--- config.mk ---
export PLATFORM = asap7
export DESIGN_NAME = seg7_io_display_flat
export DESIGN_NICKNAME = d
export VERILOG_FILES = /design/src/rtl/seg7_io_display_if.sv /design/src/rtl/seg7_io_display.sv /design/src/flat_wrapper.sv
export SDC_FILE = /design/constraint.sdc
export NUM_CORES = 1
export LEC_CHECK = 0
export ABC_AREA = 1
export BUFFER_PORTS_ARGS = -buffer_cell BUFx2_ASAP7_75t_R
export CORE_ASPECT_RATIO = 1.75
export CORE_UTILIZATION = 29
export CORNER = BC
export CTS_BUF_LIST = BUFx4_ASAP7_75t_R BUFx8_ASAP7_75t_R BUFx16f_ASAP7_75t_R
export DETAILED_ROUTE_END_ITERATION = 7
export GPL_TIMING_DRIVEN = 0
export PLACE_DENSITY_LB_ADDON = 0.3
export SETUP_SLACK_MARGIN = 50.0
export SLEW_MARGIN = 40
export SYNTH_ARGS = -nofsm -noshare
export SYNTH_HDL_FRONTEND = slang
export SYNTH_SLANG_ARGS = --single-unit
--- constraint.sdc ---
# times in ps, capacitances in fF
create_clock -name clock -period 680 [get_ports clock]
set_clock_uncertainty 20 [all_clocks]
set_input_delay 136 -clock clock [delete_from_list [all_inputs] [get_ports clock]]
set_output_delay 136 -clock clock [all_outputs]
set_load 2 [all_outputs]
--- src/rtl/seg7_io_display_if.sv ---
// CPU IO write bus into the seven-segment display peripheral.
// Carries io_we/io_sel/io_wdata; master = CPU side, slave = peripheral.
interface seg7_io_display_if;
    logic        io_we;
    logic        io_sel;
    logic [23:0] io_wdata;

    modport master (
        output io_we,
        output io_sel,
        output io_wdata
    );

    modport slave (
        input io_we,
        input io_sel,
        input io_wdata
    );
endinterface

--- src/rtl/seg7_io_display.sv ---
// Eight-digit multiplexed seven-segment display on the 24-bit IO write bus.
// Ports: clock, reset (async active-low), io (IO write bus, slave),
//        seg_n {dp,g..a} and an_n (active-low), pending, frame_sync.
module seg7_io_display #(
    parameter int SCAN_DIV  = 50000,
    parameter int BLANK_CYC = 64
) (
    input  logic                clock,
    input  logic                reset,
    seg7_io_display_if.slave    io,
    output logic [7:0]          seg_n,
    output logic [7:0]          an_n,
    output logic                pending,
    output logic                frame_sync
);

    localparam int PW = (SCAN_DIV > 2) ? $clog2(SCAN_DIV) : 1;
    localparam logic [PW-1:0] TICK_V  = PW'(SCAN_DIV - 1);
    localparam logic [PW-1:0] BLANK_V = PW'(BLANK_CYC);

    logic [PW-1:0] presc;
    logic [2:0]    idx;
    logic          tick;
    logic          commit;

    logic [23:0]   sh_data;
    logic [23:0]   sh_ctrl;
    logic [23:0]   act_data;
    logic [23:0]   act_ctrl;

    logic [3:0]    nib;
    logic          lz_blank;
    logic          dp_on;
    logic [7:0]    seg_nx;
    logic [7:0]    an_nx;

    // Reserved control bits are kept in the register but drive nothing.
    logic          unused_rsvd;
    assign unused_rsvd = ^act_ctrl[23:18];

    assign tick       = (presc == TICK_V);
    assign commit     = tick && (idx == 3'd7);
    assign frame_sync = commit;

    function automatic logic [6:0] hex7(input logic [3:0] n);
        logic [6:0] s;
        unique case (n)
            4'h0: s = 7'b1000000;
            4'h1: s = 7'b1111001;
            4'h2: s = 7'b0100100;
            4'h3: s = 7'b0110000;
            4'h4: s = 7'b0011001;
            4'h5: s = 7'b0010010;
            4'h6: s = 7'b0000010;
            4'h7: s = 7'b1111000;
            4'h8: s = 7'b0000000;
            4'h9: s = 7'b0010000;
            4'hA: s = 7'b0001000;
            4'hB: s = 7'b0000011;
            4'hC: s = 7'b1000110;
            4'hD: s = 7'b0100001;
            4'hE: s = 7'b0000110;
            4'hF: s = 7'b0001110;
        endcase
        return s;
    endfunction

    always_ff @(posedge clock or negedge reset) begin
        if (!reset) begin
            presc <= '0;
            idx   <= 3'd0;
        end else if (tick) begin
            presc <= '0;
            idx   <= idx + 3'd1;
        end else begin
            presc <= presc + 1'b1;
        end
    end

    always_ff @(posedge clock or negedge reset) begin
        if (!reset) begin
            sh_data <= 24'd0;
            sh_ctrl <= 24'd0;
        end else if (io.io_we) begin
            if (io.io_sel) sh_ctrl <= io.io_wdata;
            else           sh_data <= io.io_wdata;
        end
    end

    // Commit samples the shadow as it stood before this edge, so a write
    // landing on the commit edge waits for the next frame.
    always_ff @(posedge clock or negedge reset) begin
        if (!reset) begin
            act_data <= 24'd0;
            act_ctrl <= 24'd0;
        end else if (commit) begin
            act_data <= sh_data;
            act_ctrl <= sh_ctrl;
        end
    end

    always_ff @(posedge clock or negedge reset) begin
        if (!reset)         pending <= 1'b0;
        else if (io.io_we)  pending <= 1'b1;
        else if (commit)    pending <= 1'b0;
    end

    always_comb begin
        nib = 4'h0;
        unique case (idx)
            3'd0: nib = act_data[3:0];
            3'd1: nib = act_data[7:4];
            3'd2: nib = act_data[11:8];
            3'd3: nib = act_data[15:12];
            3'd4: nib = act_data[19:16];
            3'd5: nib = act_data[23:20];
            3'd6: nib = act_ctrl[3:0];
            3'd7: nib = act_ctrl[7:4];
        endcase
    end

    // Digit k (1..5) is blank when it and every higher data digit are zero.
    always_comb begin
        lz_blank = 1'b0;
        if (act_ctrl[9] && idx >= 3'd1 && idx <= 3'd5) begin
            lz_blank = ((act_data >> {idx, 2'b00}) == 24'd0);
        end
    end

    always_comb begin
        dp_on  = act_ctrl[5'd10 + {2'b00, idx}];
        an_nx  = 8'hFF;
        seg_nx = 8'hFF;
        if (act_ctrl[8] && presc >= BLANK_V) begin
            an_nx  = ~(8'b1 << idx);
            seg_nx = {~dp_on, lz_blank ? 7'h7F : hex7(nib)};
        end
    end

    always_ff @(posedge clock or negedge reset) begin
        if (!reset) begin
            seg_n <= 8'hFF;
            an_n  <= 8'hFF;
        end else begin
            seg_n <= seg_nx;
            an_n  <= an_nx;
        end
    end

endmodule
--- src/flat_wrapper.sv ---
// flat-port wrapper written by rule: the top's interface ports become plain ports
module seg7_io_display_flat 
#(
    parameter int SCAN_DIV  = 50000,
    parameter int BLANK_CYC = 64
)
  (clock, reset, seg_n, an_n, pending, frame_sync, io_io_we, io_io_sel, io_io_wdata);
  seg7_io_display_if io_i ();
  input  logic clock;
  input  logic reset;
  output logic [7:0] seg_n;
  output logic [7:0] an_n;
  output logic pending;
  output logic frame_sync;
  input wire logic [$bits(io_i.io_we)-1:0] io_io_we;
  input wire logic [$bits(io_i.io_sel)-1:0] io_io_sel;
  input wire logic [$bits(io_i.io_wdata)-1:0] io_io_wdata;
  assign io_i.io_we = io_io_we;
  assign io_i.io_sel = io_io_sel;
  assign io_i.io_wdata = io_io_wdata;
  seg7_io_display #(.SCAN_DIV(SCAN_DIV), .BLANK_CYC(BLANK_CYC)) u_core (.clock(clock), .reset(reset), .io(io_i), .seg_n(seg_n), .an_n(an_n), .pending(pending), .frame_sync(frame_sync));
endmodule
==> results_tabular.tex, run 1 <==
\begin{tabular}{lr}
\hline
Metric & Value \\
\hline
\multicolumn{2}{l}{\textbf{Synth}} \\
Async set-or-reset flop fraction in the synthesized netlist & 1.00 \\
Count of distinct cell types in the synthesized netlist & 32 \\
Synthesized-area fraction occupied by and/or/nand/nor cells & 0.229 \\
Synth cell count leaders & DFFASRHQNx1\_ASAP7\_75t\_R (120), NOR2x1\_ASAP7\_75t\_R (75), AO21x1\_ASAP7\_75t\_R (68), INVx1\_ASAP7\_75t\_R (67), NAND2x1\_ASAP7\_75t\_R (61) \\
Largest family of logic cells by synthesized area & simple AND/OR/NAND/NOR gates \\
Most numerous cell in the Yosys netlist & DFFASRHQNx1\_ASAP7\_75t\_R \\
Sequential element share of the synthesized area & 0.509 \\
Cell types occupying the most area after synthesis & DFFASRHQNx1\_ASAP7\_75t\_R (51\%), NOR2x1\_ASAP7\_75t\_R (7.3\%), AO21x1\_ASAP7\_75t\_R (6.7\%) \\
Cell type contributing the most total cell area after synthesis & DFFASRHQNx1\_ASAP7\_75t\_R \\
Fraction of synthesized cell area in xor and xnor cells & 0.0161 \\
Number of synthesis warnings & 1 \\
Fraction of post-synthesis cell area in the top cell type by area & 0.509 \\
Adder-cell area share of the yosys netlist & 0 \\
Total of flip-flops plus latches after synthesis & 120 \\
Ys flop type & DFFASRHQNx1\_ASAP7\_75t\_R \\
Total standard cell area after synthesis & 89.4 um\^{}2 \\
Average size of a mapped cell & 0.151 um\^{}2 \\
Post-synthesis compound-gate area fraction & 0.176 \\
Cells after Synth & 591 \\
\multicolumn{2}{l}{\textbf{Timing}} \\
Highest attainable clock frequency & 2410 MHz \\
Fin. Hold Viols & 0 \\
Min Hold Slack & 17.1 ps \\
Minimum period implied by the final worst setup slack & 415 ps \\
RSZ-0062 raised after global routing & no \\
Worst Tran Pin Value & 101 ps \\
Count of final setup violators & 0 \\
Summed negative setup slack over all endpoints & 0 ps \\
Slew Limit Fails & 0 \\
Post-route clock period utilization & 0.611 \\
Max-slew headroom at the worst pin & 0.685 \\
\multicolumn{2}{l}{\textbf{Power}} \\
Register share of total power & 0.334 \\
Post-layout total power & 0.638 mW \\
Share of total power in the clock network & 0.597 \\
Leakage power figure & 57.0 nW \\
Max IR drop VDD & 2230 uV \\
Switch Pwr & 0.164 mW \\
Sw Ratio & 0.257 \\
Part of the total power dissipated in combinational logic & 0.069 \\
Cell internal pwr & 0.474 mW \\
Power density over the cells & 5800 nW/um\^{}2 \\
\multicolumn{2}{l}{\textbf{Detailed routing}} \\
Number of DRC markers after the initial detailed-route iteration & 156 \\
Post-DRT Antenna Nets & 0 \\
Total detailed-routing wirelength & 1.78 mm \\
Drt drc & 0 \\
Routed length per instance & 1.86 um \\
Total via count after detailed routing & 5386 \\
Number of iterations in the first detailed-routing pass & 3 \\
Via count normalized by instance count & 5.62 \\
\multicolumn{2}{l}{\textbf{CTS}} \\
Inserted Clock Buffers & 17 \\
Number of buffers added to fix hold violations after cts & 0 \\
Maximum level of the CTS H-tree & 4 \\
Worst-path clk slew & 9 ps \\
TritonCTS clock tree & built \\
\# clock sinks & 120 \\
Setup fix buffers added after clock tree synthesis & 0 \\
Clk buf depth & 2 \\
Post-cts repair resize count & 0 \\
Insertion delay of the later-clocked pin in the worst-skew pair & 61 ps \\
Root buffer cell & BUFx8\_ASAP7\_75t\_R \\
\multicolumn{2}{l}{\textbf{Floorplan}} \\
Initial Util & 0.294 \\
Total I/O pin count & 46 \\
Die area & 385 um\^{}2 \\
Width of the die & 15.3 um \\
Rows & 85 \\
Floorplan Core Area & 304 um\^{}2 \\
Overall die height & 25.2 um \\
\multicolumn{2}{l}{\textbf{Place}} \\
Area post-placement & 104 um\^{}2 \\
Half-perimeter wire length after detailed placement & 1.42 mm \\
Weighted congestion reported at the end of routability-driven placement & 0.578 \\
Buffers on Ports & 45 \\
\multicolumn{2}{l}{\textbf{Critical path}} \\
Setup Crit Path Kind & register to output pin \\
Critical path startpoint & u\_core.presc[4] \\
Kind of cell adding the most delay to the critical path & simple AND/OR/NAND/NOR gates \\
Cell with the biggest individual delay on the critical path & DFFASRHQNx1\_ASAP7\_75t\_R \\
Biggest cell delay along the critical path & 49 ps \\
Crit start category & register \\
Signal arrival time at the worst endpoint & 259 ps \\
Ordered list of cells on the worst path & INVx1 > OR4x1 > OR4x1 > BUFx2 > OR4x1 > INVx1 > BUFx2 \\
Most Frequent Cell on Critical Path & OR4x1\_ASAP7\_75t\_R \\
Crit path capture type & output pin \\
Critical register-to-register path startpoint & u\_core.idx[1] \\
Required time of the critical path & 524 ps \\
Max Fanout on Critical Path & 9 \\
Buffers \& Inverters on Critical Path & 4 \\
\multicolumn{2}{l}{\textbf{Global routing}} \\
Number of global-route vias before repair & 5289 \\
Maximum number of pins on one net before global-route repair & 57 \\
Remaining global-route overflow & 0 \\
First-pass GRT wire length & 2.85 mm \\
Global routing usage summed across all routing layers & 0.0606 \\
\multicolumn{2}{l}{\textbf{Cells and area}} \\
\# diodes & 0 \\
Count of fill cells added during filler insertion & 1504 \\
Post-Layout Inst Area & 110 um\^{}2 \\
Synth-to-layout area growth & 23.2\% \\
Post-layout nets & 804 \\
Layout cell share with drive strength beyond 1 & 0.223 \\
\multicolumn{2}{l}{\textbf{Job}} \\
Number of violations of the max-capacitance limit & 0 \\
\multicolumn{2}{l}{\textbf{Worst hold path}} \\
Origin of the worst min-delay path & u\_core.sh\_data[2] \\
Class of the tightest hold or removal check & register to register \\
\multicolumn{2}{l}{\textbf{Run status}} \\
Run status & finished, final reports clean \\
\hline
\end{tabular}
-- power groups by stage --
stage          Sequential (mW)  Combinational (mW)  Clock, mW
2_1_floorplan            0.215              0.0304          0
6_report                 0.213              0.0438      0.381
5_1_grt                  0.214              0.0469      0.395
4_1_cts                  0.214              0.0441      0.386
3_5_place_dp             0.217              0.0440          0
3_3_place_gp             0.218              0.0420          0
-- per-stage QoR --
step	std cells	setup slack [ps]	util
after CTS	958	259	0.363
after floorplan	710	355	-
final	958	265	0.363
after global placement	925	298	0.339
after global routing	958	255	0.363
after detailed placement	927	328	0.341
-- placed cells by master (no fill, tap or decap), drive strengths merged --
master	count
DFFASRHQN	120
TIEHI	120
BUF	98
INV	83
NOR2	82
NAND2	71
AO21	68
OAI21	33
OA21	28
AOI21	15
NAND3	11
AND3	9
OR4	9
AND4	9
XOR2	9
NOR3	6
AND2	6
AO22	4
OAI22	2
AOI221	1
AOI22	1
OR2	1
OA211	1
OR5	1
-- layer usage --
layer  global-route usage  vias to the layer above  wire length (um)  share of wire
M7                      0                        -                 0              0
M4                 0.0186                       31                86          0.048
M2                  0.115                     3035               605           0.34
M6                      0                        0                 0              0
M5                 0.0229                        0                62          0.035
M3                  0.136                      163              1030           0.58
M1                      -                     2157                 -              -
-- worst register-to-register path, stage by stage, from the launching register on --
cell and delay, ps:
DFFASRHQNx1_ASAP7_75t_R 60, INVx3_ASAP7_75t_R 19, NOR2x2_ASAP7_75t_R 18, NAND2x1_ASAP7_75t_R 17, INVx1_ASAP7_75t_R 16, AOI221x1_ASAP7_75t_R 24
NAND2x2_ASAP7_75t_R 37, NAND2x2_ASAP7_75t_R 12, NOR2x1_ASAP7_75t_R 10, NOR2x1_ASAP7_75t_R 13, OAI21x1_ASAP7_75t_R 8
-- worst paths after layout --
path                                       to  slack [ps]  cells past startpoint
max                                frame_sync         265                      7
min                        u_core.act_data[2]          17                      1
max reg2reg                   u_core.seg_n[2]         411                     10
min reg2reg                u_core.act_data[2]          17                      1
max in group asynchronous      u_core.an_n[5]         497                      2
min in group asynchronous   u_core.sh_ctrl[5]          61                      1
-- flip-flops by register name (all words and copies together), names as in the netlist --
| name | cells |
|---|---|
| u_core.sh_data | 24 |
| u_core.idx | 3 |
| u_core.an_n | 8 |
| u_core.act_ctrl | 18 |
| u_core.presc | 16 |
| u_core.pending | 1 |
| u_core.sh_ctrl | 18 |
| u_core.act_data | 24 |
| u_core.seg_n | 8 |
-- area by class of cell --
cell class	instances	area [um^2]	share of cell area
plain buffers	29	2.83	0.0257
flip-flops and latches	120	45.5	0.413
tie cells	120	5.25	0.0477
clock inverters	9	0.612	0.00556
multi-input cells	367	37.6	0.341
clock buffers	22	5.96	0.0542
repair buffers	47	3.97	0.0360
inverters	74	3.44	0.0313
well taps	170	4.96	0.0450
-- cell families (layout without fill, tap and decap cells) --
group / after synthesis / in the layout
simple gates: 205 / 205
compound gates: 153 / 153
flops: 120 / 120
buf+inv: 103 / 181
xor+xnor: 9 / 9
other cells: 1 / 120
No activity file was read; power rests on OpenSTA's default activity.
==> inputs of run 2 (changes only) <==
clock period = 410 ps   (was 680 ps; I/O delays follow)
==> results_tabular.tex, run 2 (same netlist as run 1, synthesis figures left out) <==
\begin{tabular}{lr}
\hline
Metric & Value \\
\hline
\multicolumn{2}{l}{\textbf{CTS}} \\
Number of buffers added to fix hold violations after cts & 0 \\
Root buffer cell & BUFx8\_ASAP7\_75t\_R \\
TritonCTS clock tree & built \\
Maximum level of the CTS H-tree & 4 \\
Insertion delay of the later-clocked pin in the worst-skew pair & 61 ps \\
Clk buf depth & 2 \\
Worst-path clk slew & 9 ps \\
\# clock sinks & 120 \\
Inserted Clock Buffers & 17 \\
\multicolumn{2}{l}{\textbf{Cells and area}} \\
\# diodes & 0 \\
Count of fill cells added during filler insertion & 1513 \\
Leading registers by flop count & u\_core.act\_data x24, u\_core.sh\_data x24 \\
Post-layout nets & 816 \\
Most frequent cells in the layout & DFFASRHQNx1\_ASAP7\_75t\_R (120), TIEHIx1\_ASAP7\_75t\_R (120), NOR2x1\_ASAP7\_75t\_R (75) \\
Final core utilization & 0.366 \\
Number of non-filler instances in the completed layout & 970 \\
Layout cell share with drive strength beyond 1 & 0.236 \\
Synth-to-layout area growth & 24.4\% \\
\multicolumn{2}{l}{\textbf{Timing}} \\
Fin. Hold Viols & 0 \\
Minimum period implied by the final worst setup slack & 351 ps \\
Post-route clock period utilization & 0.856 \\
RSZ-0062 raised after global routing & no \\
Highest attainable clock frequency & 2850 MHz \\
Count of final setup violators & 0 \\
Min Hold Slack & 6.51 ps \\
Summed negative setup slack over all endpoints & 0 ps \\
Worst Tran Pin Value & 98.5 ps \\
Slew Limit Fails & 0 \\
Max-slew headroom at the worst pin & 0.692 \\
\multicolumn{2}{l}{\textbf{Global routing}} \\
First-pass GRT wire length & 2.86 mm \\
Remaining global-route overflow & 0 \\
Number of global-route vias before repair & 5321 \\
Global routing usage summed across all routing layers & 0.0608 \\
Maximum number of pins on one net before global-route repair & 57 \\
\multicolumn{2}{l}{\textbf{Power}} \\
Part of the total power dissipated in combinational logic & 0.069 \\
Leakage power figure & 58.8 nW \\
Max IR drop VDD & 3700 uV \\
Register share of total power & 0.334 \\
Power density over the cells & 9530 nW/um\^{}2 \\
Switch Pwr & 0.272 mW \\
Share of total power in the clock network & 0.597 \\
Sw Ratio & 0.257 \\
Cell internal pwr & 0.787 mW \\
Post-layout total power & 1.06 mW \\
\multicolumn{2}{l}{\textbf{Detailed routing}} \\
Routed length on M3 & 1.04 mm \\
Number of iterations in the first detailed-routing pass & 3 \\
Routed length per instance & 1.85 um \\
Number of DRC markers after the initial detailed-route iteration & 122 \\
Post-DRT Antenna Nets & 0 \\
Total detailed-routing wirelength & 1.80 mm \\
Drt drc & 0 \\
Via count normalized by instance count & 5.68 \\
Routed length on M2 & 609 um \\
Total via count after detailed routing & 5505 \\
Routed wl M4 & 88 um \\
\multicolumn{2}{l}{\textbf{Run status}} \\
Run status & finished, final reports clean \\
\multicolumn{2}{l}{\textbf{Critical path}} \\
Critical R2R Capture & u\_core.seg\_n[6] \\
Signal arrival time at the worst endpoint & 249 ps \\
Max Fanout on Critical Path & 9 \\
Critical register-to-register path startpoint & u\_core.idx[1] \\
Crit path capture type & output pin \\
Required time of the critical path & 308 ps \\
Crit start category & register \\
Worst reg-to-reg path cell count & 9 \\
Setup Crit Path Kind & register to output pin \\
Worst setup slack for register-to-register paths & 143 ps \\
\multicolumn{2}{l}{\textbf{Floorplan}} \\
Overall die height & 25.2 um \\
Initial Util & 0.294 \\
Floorplan Core Area & 304 um\^{}2 \\
Rows & 85 \\
Die area & 385 um\^{}2 \\
Width of the die & 15.3 um \\
Total I/O pin count & 46 \\
\multicolumn{2}{l}{\textbf{Place}} \\
Buffers on Ports & 45 \\
Cell Count Post-Placement & 927 \\
Half-perimeter wire length after detailed placement & 1.42 mm \\
Weighted congestion reported at the end of routability-driven placement & 0.578 \\
\multicolumn{2}{l}{\textbf{Worst hold path}} \\
Class of the tightest hold or removal check & input pin to asynchronous set/reset pin \\
\multicolumn{2}{l}{\textbf{Job}} \\
Number of violations of the max-capacitance limit & 0 \\
\hline
\end{tabular}
[run 2: cell types whose count changed in the layout (fill, tap and decap cells not counted)]
| cell | change |
|---|---|
| BUFx2_ASAP7_75t_R | -2 |
| BUFx3_ASAP7_75t_R | +14 |
| INVx1_ASAP7_75t_R | -1 |
| INVx2_ASAP7_75t_R | +1 |
[run 2: critical path, stage by stage, from the launching register on]
cell and delay, ps:
DFFASRHQNx1_ASAP7_75t_R 51, NOR2x2_ASAP7_75t_R 17, NAND2x2_ASAP7_75t_R 12, OR4x1_ASAP7_75t_R 28
BUFx3_ASAP7_75t_R 20, OR4x1_ASAP7_75t_R 34, INVx1_ASAP7_75t_R 8, BUFx2_ASAP7_75t_R 15
[run 2: how the worst max path moves through the flow]
stage,slack [ps],to,cells after the start,startpoint
5_1_grt,50,frame_sync,7,u_core.presc[0]
6_report,59,frame_sync,7,u_core.presc[0]
3_5_place_dp,112,frame_sync,7,u_core.presc[4]
3_3_place_gp,82,u_core.seg_n[7],1,reset
2_1_floorplan,139,frame_sync,6,u_core.presc[4]
4_1_cts,50,frame_sync,7,u_core.presc[8]
[run 2: repair_timing]
item,4_1_cts,5_1_grt
endpoints found under the setup margin,1,1
setup buffers,5,7
pin swaps,1,1
gates resized for setup,2,1
[run 2: power groups by stage]
| stage | logic [mW] | clock network, mW | registers, mW |
|---|---|---|---|
| floorplan | 0.0504 | 0 | 0.357 |
| global placement | 0.0696 | 0 | 0.361 |
| detailed placement | 0.0729 | 0 | 0.360 |
| CTS | 0.0731 | 0.640 | 0.354 |
| global route | 0.0778 | 0.656 | 0.355 |
| finish | 0.0727 | 0.633 | 0.354 |
[run 2: metrics by stage]
stage	worst slack, ps	cell area [um^2]
6_report	59.0	111
5_1_grt	49.7	111
4_1_cts	50.5	111
3_5_place_dp	112	104
3_3_place_gp	82.2	103
2_1_floorplan	139	94.6
[run 2: area by class of cell]
type	count	area (um^2)	share of cell area
inverter	74	3.46	0.0311
clock buffer	22	5.96	0.0536
timing repair buffer	59	5.02	0.0451
tap	170	4.96	0.0446
tie	120	5.25	0.0472
sequential	120	45.5	0.409
clock inverter	9	0.612	0.00551
multi-input combinational	367	37.6	0.338
buffer	29	2.86	0.0257
[run 2: routing by layer]
metal  share of wire  vias to the layer above  GRT usage
M1                 -                     2181          -
M2              0.34                     3126      0.115
M3              0.58                      168      0.137
M4             0.049                       30     0.0186
M5             0.034                        0     0.0229
M6                 0                        0          0
M7                 0                        -          0
==> inputs of run 3 (changes only) <==
CORE_UTILIZATION = 50   (was 29)
==> results_tabular.tex, run 3 (same netlist as run 1, synthesis figures left out) <==
\begin{tabular}{lr}
\hline
Metric & Value \\
\hline
\multicolumn{2}{l}{\textbf{Run status}} \\
Run status & finished, final reports clean \\
\multicolumn{2}{l}{\textbf{Floorplan}} \\
Width of the die & 12.1 um \\
Total I/O pin count & 46 \\
Rows & 65 \\
Die area & 238 um\^{}2 \\
Floorplan Core Area & 176 um\^{}2 \\
Overall die height & 19.7 um \\
Initial Util & 0.507 \\
\multicolumn{2}{l}{\textbf{Critical path}} \\
Max Fanout on Critical Path & 3 \\
Required time of the critical path & 308 ps \\
Crit path capture type & output pin \\
Worst reg-to-reg path cell count & 10 \\
Setup Crit Path Kind & register to output pin \\
Crit start category & register \\
Signal arrival time at the worst endpoint & 255 ps \\
Worst setup slack for register-to-register paths & 139 ps \\
\multicolumn{2}{l}{\textbf{CTS}} \\
Worst-path clk slew & 11 ps \\
Maximum level of the CTS H-tree & 4 \\
Insertion delay of the later-clocked pin in the worst-skew pair & 80 ps \\
Clk buf depth & 2 \\
\# clock sinks & 120 \\
Root buffer cell & BUFx4\_ASAP7\_75t\_R \\
Inserted Clock Buffers & 17 \\
TritonCTS clock tree & built \\
\multicolumn{2}{l}{\textbf{Cells and area}} \\
\# diodes & 0 \\
Leading registers by flop count & u\_core.act\_data x24, u\_core.sh\_data x24 \\
Post-layout nets & 845 \\
Synth-to-layout area growth & 26.4\% \\
Post-Layout Inst Area & 113 um\^{}2 \\
Layout cell share with drive strength beyond 1 & 0.265 \\
Most frequent cells in the layout & DFFASRHQNx1\_ASAP7\_75t\_R (120), TIEHIx1\_ASAP7\_75t\_R (120), BUFx2\_ASAP7\_75t\_R (90) \\
Count of fill cells added during filler insertion & 897 \\
Final core utilization & 0.641 \\
\multicolumn{2}{l}{\textbf{Global routing}} \\
Maximum number of pins on one net before global-route repair & 53 \\
Number of global-route vias before repair & 5803 \\
Global routing usage summed across all routing layers & 0.0920 \\
Remaining global-route overflow & 0 \\
First-pass GRT wire length & 2.79 mm \\
\multicolumn{2}{l}{\textbf{Detailed routing}} \\
Drt drc & 0 \\
Routed length on M2 & 517 um \\
Total detailed-routing wirelength & 1.70 mm \\
Routed length per instance & 1.77 um \\
Routed length on M3 & 1.01 mm \\
Number of iterations in the first detailed-routing pass & 4 \\
Number of DRC markers after the initial detailed-route iteration & 131 \\
Via count normalized by instance count & 6.00 \\
Post-DRT Antenna Nets & 0 \\
Routed wl M4 & 92 um \\
Total via count after detailed routing & 5756 \\
\multicolumn{2}{l}{\textbf{Timing}} \\
Count of final setup violators & 0 \\
Minimum period implied by the final worst setup slack & 357 ps \\
Worst Tran Pin Value & 82.8 ps \\
Summed negative setup slack over all endpoints & 0 ps \\
Fin. Hold Viols & 0 \\
RSZ-0062 raised after global routing & yes \\
Post-route clock period utilization & 0.870 \\
Highest attainable clock frequency & 2800 MHz \\
Slew Limit Fails & 0 \\
Max-slew headroom at the worst pin & 0.741 \\
\multicolumn{2}{l}{\textbf{Worst hold path}} \\
Class of the tightest hold or removal check & input pin to asynchronous set/reset pin \\
\multicolumn{2}{l}{\textbf{Place}} \\
Weighted congestion reported at the end of routability-driven placement & 0.639 \\
Area post-placement & 102 um\^{}2 \\
Half-perimeter wire length after detailed placement & 1.29 mm \\
Buffers on Ports & 45 \\
\multicolumn{2}{l}{\textbf{Power}} \\
Leakage power figure & 60.6 nW \\
Power density over the cells & 9620 nW/um\^{}2 \\
Max IR drop VDD & 4440 uV \\
\multicolumn{2}{l}{\textbf{Job}} \\
Number of violations of the max-capacitance limit & 0 \\
\hline
\end{tabular}
## run 3: cell count changes in the layout (fill, tap and decap cells not counted)
| cell | before | now |
|---|---|---|
| INVx1_ASAP7_75t_R | 66 | 65 |
| INVx4_ASAP7_75t_R | 3 | 4 |
| INVx5_ASAP7_75t_R | 0 | 7 |
| BUFx5_ASAP7_75t_R | 1 | 0 |
| BUFx8_ASAP7_75t_R | 3 | 0 |
| BUFx3_ASAP7_75t_R | 14 | 16 |
| INVx3_ASAP7_75t_R | 7 | 5 |
| BUFx4_ASAP7_75t_R | 3 | 2 |
| BUFx6f_ASAP7_75t_R | 4 | 5 |
| BUFx2_ASAP7_75t_R | 64 | 90 |
| CKINVDCx5p33_ASAP7_75t_R | 0 | 3 |
| INVx2_ASAP7_75t_R | 7 | 5 |
## run 3: path summary, 6_finish.rpt
| path | start | to |
|---|---|---|
| min | reset | u_core.sh_ctrl[1] |
| min in group clock | io_io_wdata[10] | u_core.sh_ctrl[10] |
| max in group asynchronous | reset | u_core.seg_n[7] |
| min reg2reg | u_core.sh_ctrl[17] | u_core.act_ctrl[17] |
| max reg2reg | u_core.idx[1] | u_core.seg_n[2] |
| max | u_core.presc[10] | frame_sync |
## run 3: layout make-up
class | count | area [um^2] | share of cell area
Multi-Input combinational cell | 367 | 37.6 | 0.333
Timing Repair Buffer | 88 | 7.16 | 0.0634
Buffer | 29 | 2.92 | 0.0258
Clock buffer | 17 | 5.23 | 0.0463
Tap cell | 130 | 3.79 | 0.0336
Inverter | 74 | 3.47 | 0.0307
Sequential cell | 120 | 45.5 | 0.403
Tie cell | 120 | 5.25 | 0.0465
Clock inverter | 15 | 2.06 | 0.0182
## run 3: worst max-delay path, cell delays in order (launching register included)
cell	delay, ps
DFFASRHQNx1_ASAP7_75t_R	47
AND4x1_ASAP7_75t_R	28
INVx1_ASAP7_75t_R	10
OR4x1_ASAP7_75t_R	26
BUFx6f_ASAP7_75t_R	14
OR4x1_ASAP7_75t_R	25
INVx1_ASAP7_75t_R	8
BUFx2_ASAP7_75t_R	15
## run 3: per-stage QoR
step | power (mW) | std cells | hold WS [ps] | setup slack (ps)
final | 1.09 | 960 | 7.65 | 53.2
after global routing | 1.11 | 960 | 5.25 | 43.5
after CTS | 1.09 | 954 | 5.16 | 50.2
after detailed placement | 0.432 | 887 | 19.0 | 114
after global placement | 0.429 | 885 | 18.8 | 90.0
after floorplan | 0.408 | 710 | 18.2 | 139
## run 3: routing by layer
metal | GRT usage | part of all wire | up-vias
M7 | 0 | 0 | -
M6 | 0 | 0 | 0
M5 | 0.0375 | 0.047 | 0
M4 | 0.0244 | 0.054 | 62
M3 | 0.219 | 0.59 | 262
M2 | 0.162 | 0.30 | 3192
M1 | - | - | 2240
## run 3: timing repair
item | CTS | global route
setup buffers | 9 | 6
endpoints found under the hold margin | 64 | 0
gates resized for setup | 4 | 1
pin swaps | 2 | 3
endpoints found under the setup margin | 1 | 1
hold buffers | 26 | 0
## run 3: power breakdown
| part | switching [mW] | internal, mW |
|---|---|---|
| Combinational | 0.0413 | 0.0370 |
| Clock | 0.247 | 0.407 |
| Sequential | 0.0199 | 0.334 |
| Total | 0.308 | 0.778 |
